File: config.mk
export PLATFORM = asap7
export DESIGN_NAME = mem_read_ctrl_flat
export DESIGN_NICKNAME = d
export VERILOG_FILES = /design/src/rtl/mem_ctrl_pkg.sv /design/src/rtl/mem_read_ctrl_if.sv /design/src/rtl/read_timeout_counter.sv /design/src/rtl/mem_read_ctrl.sv /design/src/flat_wrapper.sv
export SDC_FILE = /design/constraint.sdc
export NUM_CORES = 1
export LEC_CHECK = 0
export BUFFER_PORTS_ARGS = -buffer_cell BUFx2_ASAP7_75t_R
export CORE_MARGIN = 1
export CORE_UTILIZATION = 28
export CORNER = WC
export DETAILED_ROUTE_END_ITERATION = 10
export HOLD_SLACK_MARGIN = 6.0
export PLACE_DENSITY = 0.51
export SLEW_MARGIN = 20
export SYNTH_ARGS = -nofsm -noshare
export SYNTH_HDL_FRONTEND = slang
export SYNTH_HIERARCHICAL = 1
export SYNTH_MINIMUM_KEEP_SIZE = 0
export SYNTH_SLANG_ARGS = --single-unit
File: constraint.sdc
# times in ps, capacitances in fF
create_clock -name clk -period 416 [get_ports clk]
set_clock_uncertainty 5 [all_clocks]
set_input_delay 20.8 -clock clk [delete_from_list [all_inputs] [get_ports clk]]
set_output_delay 20.8 -clock clk [all_outputs]
set_load 1 [all_outputs]
File: src/rtl/mem_ctrl_pkg.sv
// Shared encodings and default sizes for the memory-read controller.
package mem_ctrl_pkg;

    typedef enum logic [1:0] {
        S_IDLE = 2'b00,
        S_WAIT = 2'b01,
        S_DONE = 2'b10
    } state_e;

    localparam int DATA_W_DEF  = 32;
    localparam int ADDR_W_DEF  = 9;
    localparam int TIMEOUT_DEF = 15;

endpackage

File: src/rtl/mem_read_ctrl_if.sv
// Memory-side read bus: the controller is the master, the memory model/array the slave.
interface mem_read_ctrl_if #(
    parameter int ADDR_W = mem_ctrl_pkg::ADDR_W_DEF,
    parameter int DATA_W = mem_ctrl_pkg::DATA_W_DEF
);
    logic [ADDR_W-1:0] mem_addr;
    logic              mem_rd;
    logic              mem_ack;
    logic [DATA_W-1:0] mem_data;

    modport master (output mem_addr, output mem_rd, input mem_ack, input mem_data);
    modport slave  (input mem_addr, input mem_rd, output mem_ack, output mem_data);
endinterface

File: src/rtl/read_timeout_counter.sv
// Counts WAIT cycles without ack; tc marks the TERM-th such cycle, so the
// controller gives up on the edge that closes it.
module read_timeout_counter #(
    parameter int TERM = mem_ctrl_pkg::TIMEOUT_DEF
) (
    input  logic clk,
    input  logic clr,
    input  logic restart,
    input  logic en,
    output logic tc
);
    localparam int CW = $clog2(TERM + 1);

    logic [CW-1:0] cnt_q, cnt_d;

    assign tc = (cnt_q == CW'(TERM - 1));

    always_comb begin
        cnt_d = cnt_q;
        if (restart)        cnt_d = '0;
        else if (en && !tc) cnt_d = cnt_q + 1'b1;
    end

    always_ff @(posedge clk or negedge clr) begin
        if (!clr) cnt_q <= '0;
        else      cnt_q <= cnt_d;
    end
endmodule

File: src/rtl/mem_read_ctrl.sv
// Memory-read controller: latch address on start, hold mem_rd until ack, capture word into Q.
// Optional WAIT timeout with sticky err is compiled in by defining MEM_READ_TIMEOUT_EN.
module mem_read_ctrl
    import mem_ctrl_pkg::*;
#(
    parameter int DATA_W  = DATA_W_DEF,
    parameter int ADDR_W  = ADDR_W_DEF,
    parameter int TIMEOUT = TIMEOUT_DEF
) (
    input  logic              clk,
    input  logic              clr,
    input  logic              start,
    input  logic [ADDR_W-1:0] addr_in,
    mem_read_ctrl_if.master   mem,
    output logic [DATA_W-1:0] Q,
    output logic              busy,
    output logic              done,
    output logic              err
);
    state_e            state_q, state_d;
    logic [ADDR_W-1:0] addr_q, addr_d;
    logic [DATA_W-1:0] q_q, q_d;
    logic              err_q, err_d;
    logic              tmo;

`ifdef MEM_READ_TIMEOUT_EN
    // Any start seen outside WAIT is accepted and begins a fresh WAIT window.
    read_timeout_counter #(.TERM(TIMEOUT)) u_tmo (
        .clk     (clk),
        .clr     (clr),
        .restart (start && (state_q != S_WAIT)),
        .en      ((state_q == S_WAIT) && !mem.mem_ack),
        .tc      (tmo)
    );
`else
    assign tmo = 1'b0;
`endif

    always_comb begin
        state_d = state_q;
        addr_d  = addr_q;
        q_d     = q_q;
        err_d   = err_q;
        case (state_q)
            S_IDLE: begin
                if (start) begin
                    addr_d  = addr_in;
                    err_d   = 1'b0;
                    state_d = S_WAIT;
                end
            end
            S_WAIT: begin
                // ack wins over a coincident timeout
                if (mem.mem_ack) begin
                    q_d     = mem.mem_data;
                    state_d = S_DONE;
                end else if (tmo) begin
                    err_d   = 1'b1;
                    state_d = S_DONE;
                end
            end
            S_DONE: begin
                if (start) begin
                    addr_d  = addr_in;
                    err_d   = 1'b0;
                    state_d = S_WAIT;
                end else begin
                    state_d = S_IDLE;
                end
            end
            default: state_d = S_IDLE;
        endcase
    end

    always_ff @(posedge clk or negedge clr) begin
        if (!clr) begin
            state_q <= S_IDLE;
            addr_q  <= '0;
            q_q     <= '0;
            err_q   <= 1'b0;
        end else begin
            state_q <= state_d;
            addr_q  <= addr_d;
            q_q     <= q_d;
            err_q   <= err_d;
        end
    end

    // Outputs are straight from registers or state decode.
    assign mem.mem_addr = addr_q;
    assign mem.mem_rd   = (state_q == S_WAIT);
    assign busy         = (state_q != S_IDLE);
    assign done         = (state_q == S_DONE);
    assign Q            = q_q;
    assign err          = err_q;
endmodule
File: src/flat_wrapper.sv
// flat-port wrapper written by rule: the top's interface ports become plain ports
module mem_read_ctrl_flat import mem_ctrl_pkg::*;
#(
    parameter int DATA_W  = DATA_W_DEF,
    parameter int ADDR_W  = ADDR_W_DEF,
    parameter int TIMEOUT = TIMEOUT_DEF
)
  (clk, clr, start, addr_in, Q, busy, done, err, mem_mem_addr, mem_mem_rd, mem_mem_ack, mem_mem_data);
  mem_read_ctrl_if #(.ADDR_W(ADDR_W), .DATA_W(DATA_W)) mem_i ();
  input  logic clk;
  input  logic clr;
  input  logic start;
  input  logic [ADDR_W-1:0] addr_in;
  output logic [DATA_W-1:0] Q;
  output logic busy;
  output logic done;
  output logic err;
  output wire logic [$bits(mem_i.mem_addr)-1:0] mem_mem_addr;
  output wire logic [$bits(mem_i.mem_rd)-1:0] mem_mem_rd;
  input wire logic [$bits(mem_i.mem_ack)-1:0] mem_mem_ack;
  input wire logic [$bits(mem_i.mem_data)-1:0] mem_mem_data;
  assign mem_mem_addr = mem_i.mem_addr;
  assign mem_mem_rd = mem_i.mem_rd;
  assign mem_i.mem_ack = mem_mem_ack;
  assign mem_i.mem_data = mem_mem_data;
  mem_read_ctrl #(.DATA_W(DATA_W), .ADDR_W(ADDR_W), .TIMEOUT(TIMEOUT)) u_core (.clk(clk), .clr(clr), .start(start), .addr_in(addr_in), .mem(mem_i), .Q(Q), .busy(busy), .done(done), .err(err));
endmodule
**Word level (Yosys, flattened, before mapping)**

Index checks and enable logic that the tools add are counted.

- Logic and storage cells: 17
- Output and inout bits: 45
- Bits in registers: 43
- Input bits: 45

- Reduce and logical (&&, ||, !) cells: 6
- Muxes and demuxes: 4
- Eq/ne operators: 4

Operators with widths:

| operator | count |
|---|---|
| one-hot mux 2 bit (3 select lines) | 1 |
| AND reduction 2 bit | 3 |
| two-way mux 2 bit | 2 |
| equality test 2 x 1 -> 1 bit (second input constant) | 1 |
| equality test 2 bit (second input constant) | 1 |
| zero test 2 bit | 1 |
| inequality test 2 x 1 -> 1 bit (second input constant) | 1 |
| inequality test 2 bit (second input constant) | 1 |
| nonzero test 2 bit | 1 |
| OR reduction 2 bit | 1 |
| two-way mux 1 bit | 1 |

**Longest topological paths before layout**

Gate-level depths: netlist of run 1.

- Depth in word-level cells: 3
- Depth in mapped cells: 5
- Mapped depth without buffers: 3

**Least setup slack after synthesis of run 1**

OpenSTA, ideal clock, no wires.

- Kind: register -> register
- Start point: register u_core.state_q[0]
- End point: register u_core.q_q[31], in the netlist u_core/Q[31]
- Clock period less this slack: 312.7 ps
- Path slack: 103.3 ps
- Setup time: 34.7 ps
- Cell stages (with the launch flop): 5
- Data required time: 376.3 ps
- Arrival: 273.0 ps
- Buffers on the path: 1
- Cell sequence: DFFASRHQNx1 > INVx1 > BUFx2 > AND4x1 > AO21x1

- Cells in the longest elaborated chain, start to end: 2

RTL lines:

| item | line | source |
|---|---|---|
| start, declared | mem_read_ctrl.sv:20 | `state_e state_q, state_d;` |
| start signal, assigned | mem_read_ctrl.sv:82 | `state_q <= state_d;` |
| equality test 2 x 1 -> 1 bit | mem_read_ctrl.sv:44 | `case (state_q)` |
| AND reduction 2 bit (no line) | -- |  |
| end signal, assigned | mem_read_ctrl.sv:84 | `q_q <= q_d;` |
| end, declared | mem_read_ctrl.sv:22 | `logic [DATA_W-1:0] q_q, q_d;` |

No other way between the ends.
A chain may end at the register's enable or synchronous reset.

**Worst setup path after layout of run 1**

- Start point: register u_core.state_q[1]
- End point: output mem_mem_rd

- Cells in the longest elaborated chain, start to end: 1

RTL lines:

| item | line | source |
|---|---|---|
| equality test 2 x 1 -> 1 bit | mem_read_ctrl.sv:91 | `assign mem.mem_rd = (state_q == S_WAIT);` |
| end, declared | flat_wrapper.sv:19 | `output wire logic [$bits(mem_i.mem_rd)-1:0] mem_mem_rd;` |

No other way between the ends.

==> results.ini, run 1 <==
[routing]
finalWirelength_um=703
drt-initial-drc-count=59
dr.pass1.iters=4
ant_nets=0
via_per_inst=5.22
via_count=2565
wl_per_cell_um=1.43
drc=0

[critical_path]
worstSetupPathType=register to output pin
path_max_fanout=34
arrival_ps=366
end_kind=output pin
critical_path_required_ps=390
cp-start-kind=register

[cts]
cts_buffer_depth=2
cts_buffers=5
path_clk_slew_ps=67
cts.sinks=43
root_buffer=BUFx2
cts.htree.levels=2
clk_latency_ps=83
cts_tree=done

[global_route]
grt_max_degree=35
grt_usage_pct=6.09
first_global_vias=2640
grt_overflow=0
grt_first_pass_wirelength_um=1170

[timing]
setup_viol=0
fin_crit_ps=392
rsz0062_at_grt=false
slew_violations=0
worst_pin_slew_ps=188
slew_headroom_pct=41.2
hold-worst-slack_ps=4.92
max_freq_ghz=2.55
hold_viol=0
fin_crit_sh_pct=94.1
finalSetupTns_ps=0

[power]
switching_share_pct=31.1
ir_worst_vdd_mv=1.98
p_clk_share_pct=16.8
power.internal_uw=227
p_comb_share_pct=41.9
p_seq_share_pct=41.3
leakage_nw=428
p_switching_uw=102
power-per-cell-area_nw_per_um2=7220

[cells_and_area]
drive_above_1_share_pct=55.6
fin_area_um2=45.6
fillCellCount=579
mostFrequentLayoutCells=BUFx2, DFFASRHQNx1, TIEHIx1, INVx1, AND4x1
diodes=0
nets=461
area_delta_synth_final_pct=60.3
final_common_cell=BUFx2

[floorplan]
row_count=37
start_util_pct=28.4
die_height_um=12.1
io_pins=90
core_um2=100
die-area_um2=146
die_x_um=12.1

[outcome]
status=finished clean

[placement]
placed_area_um2=37.7
place_hpwl_um=456
gp_congestion=0.527
io_buffer_count=88

[synth]
syn_area_per_cell_um2=0.147
synthDistinctLibCells=15
ys_seq_elements=43
synth_cells=194
synth_seq_area_share_pct=57.3
synth_area_um2=28.5
ys_warn_count=33

[flow_run]
drv_cap=0

[min_path]
hold_class=input pin to async pin

[worst paths after layout]
kind | cells after the start | to | from | slack (ps)
max | 3 | mem_mem_rd | u_core/state_q[1] | 24
min | 4 | u_core/state_q[0] | clr | 5
max reg2reg | 3 | u_core/Q[26] | u_core/state_q[0] | 53
min reg2reg | 2 | u_core/Q[30] | u_core/Q[30] | 96
max in group asynchronous | 4 | u_core/Q[23] | clr | 346
min in group clk | 5 | u_core/state_q[0] | mem_mem_ack | 12
[sequential cells by signal, indices dropped and copies added (netlist names)]
| name | cells |
|---|---|
| u_core/state_q | 2 |
| u_core/Q | 32 |
| u_core/mem.mem_addr | 9 |
[cell type report]
type                            instances  area (um^2)  share of cell area (%)
Inverter                               45         2.00                    4.38
Clock inverter                          1       0.0729                   0.160
Timing Repair Buffer                  189         13.8                    30.3
Tap cell                               74         2.16                    4.73
Tie cell                               44         1.92                    4.22
Sequential cell                        43         16.3                    35.7
Multi-Input combinational cell         88         8.60                    18.8
Clock buffer                            7        0.744                    1.63
[layer usage]
metal / track usage (%) / up-vias / routed length [um]
M7: 0 / - / 0
M3: 12.3 / 134 / 338
M4: 2.51 / 54 / 59
M6: 0 / 0 / 0
M5: 2.21 / 2 / 37
M2: 12.9 / 1350 / 268
M1: - / 1025 / -
[synth_stat cells]
master	number	area, um^2
OR3x2	1	0.102
NOR2x1	9	0.787
AND2x2	3	0.262
TIEHIx1	1	0.0437
BUFx6f	4	0.583
INVx1	44	1.92
AO21x1	13	1.14
INVx2	1	0.0583
TIELOx1	1	0.0437
AO21x2	29	2.96
NAND2x1	1	0.0875
BUFx2	10	0.729
BUFx3	2	0.175
DFFASRHQNx1	43	16.3
AND4x1	32	3.27
[cells by family (layout without fill, tap and decap cells)]
family          after synthesis  in the layout  share of synthesized area, %
compound gates               42             42                          14.4
other cells                   2             44                         0.307
simple gates                 46             46                          15.8
buf+inv                      61            242                          12.2
flops                        43             43                          57.3
[per-stage QoR]
step | instances | power [mW] | util [%] | worst slack [ps]
4_1_cts | 490 | 0.332 | 45.4 | 16.5
5_1_grt | 491 | 0.345 | 45.5 | 6.59
3_3_place_gp | 386 | 0.262 | 37.6 | 82.2
6_report | 491 | 0.330 | 45.5 | 24.5
3_5_place_dp | 386 | 0.262 | 37.6 | 79.1
2_1_floorplan | 236 | 0.217 | - | 103
[power by group through the flow]
| stage | Sequential [mW] | Clock [mW] | Combinational (mW) |
|---|---|---|---|
| after floorplan | 0.138 | 0 | 0.0788 |
| after global placement | 0.139 | 0 | 0.123 |
| after detailed placement | 0.139 | 0 | 0.123 |
| after CTS | 0.136 | 0.0569 | 0.139 |
| after global routing | 0.138 | 0.0593 | 0.148 |
| final | 0.136 | 0.0555 | 0.138 |
[worst max-delay path, stage by stage (launching register included)]
cell	delay (ps)
DFFASRHQNx1	113
BUFx3	79
AND2x2	58
BUFx2	32
[what timing repair did]
| item | 4_1_cts | 5_1_grt |
|---|---|---|
| setup buffers | 1 | 0 |
| setup endpoints to repair | 1 | 1 |
| resized for setup | 0 | 1 |
| endpoints found under the hold margin | 61 | 1 |
| cloned | 0 | 0 |
| hold buffers | 95 | 1 |
Note: power is estimated with default switching activity, not from simulation.
==> run 2, diff against run 1 <==
Settings changed: REMOVE_ABC_BUFFERS set to 1.
==> results.ini, run 2 (synthesis gave the netlist of run 1 again) <==
[cts]
cts_buffer_depth=2
cts.sinks=43
clk_latency_ps=81
cts_tree=done
root_buffer=BUFx2
cts_buffers=5
cts_resized=0
path_clk_slew_ps=58
cts.htree.levels=2

[cells_and_area]
mostFrequentLayoutCells=BUFx2, DFFASRHQNx1, TIEHIx1, INVx1, AND4x1
drive_above_1_share_pct=55.7
fillCellCount=534
final_common_cell=BUFx2
fin_area_um2=45.6
area_delta_synth_final_pct=60.2
nets=462
diodes=0
largest_reg_flops=32

[min_path]
hold_class=input pin to register

[placement]
gp_congestion=0.500
io_buffer_count=88
place_hpwl_um=456
placed_area_um2=37.7

[routing]
via_count=2616
wl_per_cell_um=1.45
highest-signal-layer=M5
ant_nets=0
drc=0
wl_m4_um=67
wl_m2_um=276
dr.pass1.iters=2
via_per_inst=5.32
finalWirelength_um=714
wl_m3_um=332
drt-initial-drc-count=39

[flow_run]
drv_cap=0

[floorplan]
start_util_pct=28.4
core_um2=100
io_pins=90
die_height_um=12.1
row_count=37
die_x_um=12.1
die-area_um2=146

[critical_path]
end_kind=output pin
worstSetupPathType=register to output pin
critical_path_required_ps=390
cp-start-kind=register
arrival_ps=365
cpPeakStageDelay_ps=111
slowest_stage=DFFASRHQNx1
path_max_fanout=33
crit_chain=INVx2 > BUFx3 > AND2x2 > BUFx2

[timing]
fin_crit_sh_pct=94.0
hold-worst-slack_ps=15.9
hold_viol=0
fin_crit_ps=391
max_freq_ghz=2.56
worst_pin_slew_ps=184
rsz0062_at_grt=false
slew_headroom_pct=42.6
slew_violations=0
setup_viol=0

[global_route]
first_global_vias=2677
grt_usage_pct=6.19
grt_first_pass_wirelength_um=1200
grt_overflow=0
grt_max_degree=35

[power]
leakage_nw=425
power-per-cell-area_nw_per_um2=7110
ir_worst_vdd_mv=1.95
total_power_uw=324

[outcome]
status=finished clean

==> run 2: changes by cell type in the layout (fill, tap and decap cells not counted) <==
cell   change
BUFx3      +1
BUFx4      -1
BUFx8      -1
INVx3      -1
BUFx2      +3
==> run 2: per-layer routing <==
layer | vias to the layer above | global-route usage, %
M1 | 1027 | -
M2 | 1389 | 13.2
M3 | 151 | 12.3
M4 | 49 | 2.54
M5 | 0 | 2.35
M6 | 0 | 0
M7 | - | 0
==> run 2: area by class of cell <==
type	count	area [um^2]	area share (%)
Clock buffer	8	0.714	1.57
Inverter	45	2.00	4.38
Multi-Input combinational cell	88	8.60	18.9
Sequential cell	43	16.3	35.8
Tap cell	74	2.16	4.73
Tie cell	44	1.92	4.22
Timing Repair Buffer	190	13.9	30.5
==> run 2: repair_timing <==
action	CTS	global route
endpoints found under the setup margin	1	0
hold buffers	93	4
endpoints found under the hold margin	68	4
setup buffers	1	0
==> run 2: final timing paths <==
kind	slack, ps	end	depth (start not counted)	from
hold reg to reg	96	u_core/Q[31]	2	u_core/Q[31]
setup / recovery	25	mem_mem_rd	4	u_core/state_q[0]
min in group asynchronous	26	u_core/Q[22]	5	clr
setup reg to reg	62	u_core/Q[0]	3	u_core/state_q[0]
hold / removal	16	u_core/state_q[0]	5	mem_mem_ack
max in group asynchronous	297	u_core/Q[30]	5	clr
==> run 2: where the power goes <==
part / total (mW) / internal [mW] / switching, mW
clock: 0.0503 / 0.0211 / 0.0291
sequential: 0.136 / 0.126 / 0.0107
combinational: 0.137 / 0.0756 / 0.0615
==> run 2: worst max-delay path: cells and delay by family, from the launching register on <==
| kind | cells | cell delay (ps) |
|---|---|---|
| buffers and inverters | 3 | 118 |
| flip-flops | 1 | 111 |
| AND/OR/NAND/NOR | 1 | 55 |
==> run 2: stage by stage <==
stage	std cells	setup TNS, ps	setup WS [ps]	util [%]
2_1_floorplan	220	-495	-15.9	-
3_3_place_gp	386	0	82.4	37.6
3_5_place_dp	386	0	78.1	37.6
4_1_cts	488	0	20.7	45.1
5_1_grt	492	0	2.39	45.4
6_report	492	0	25.2	45.4
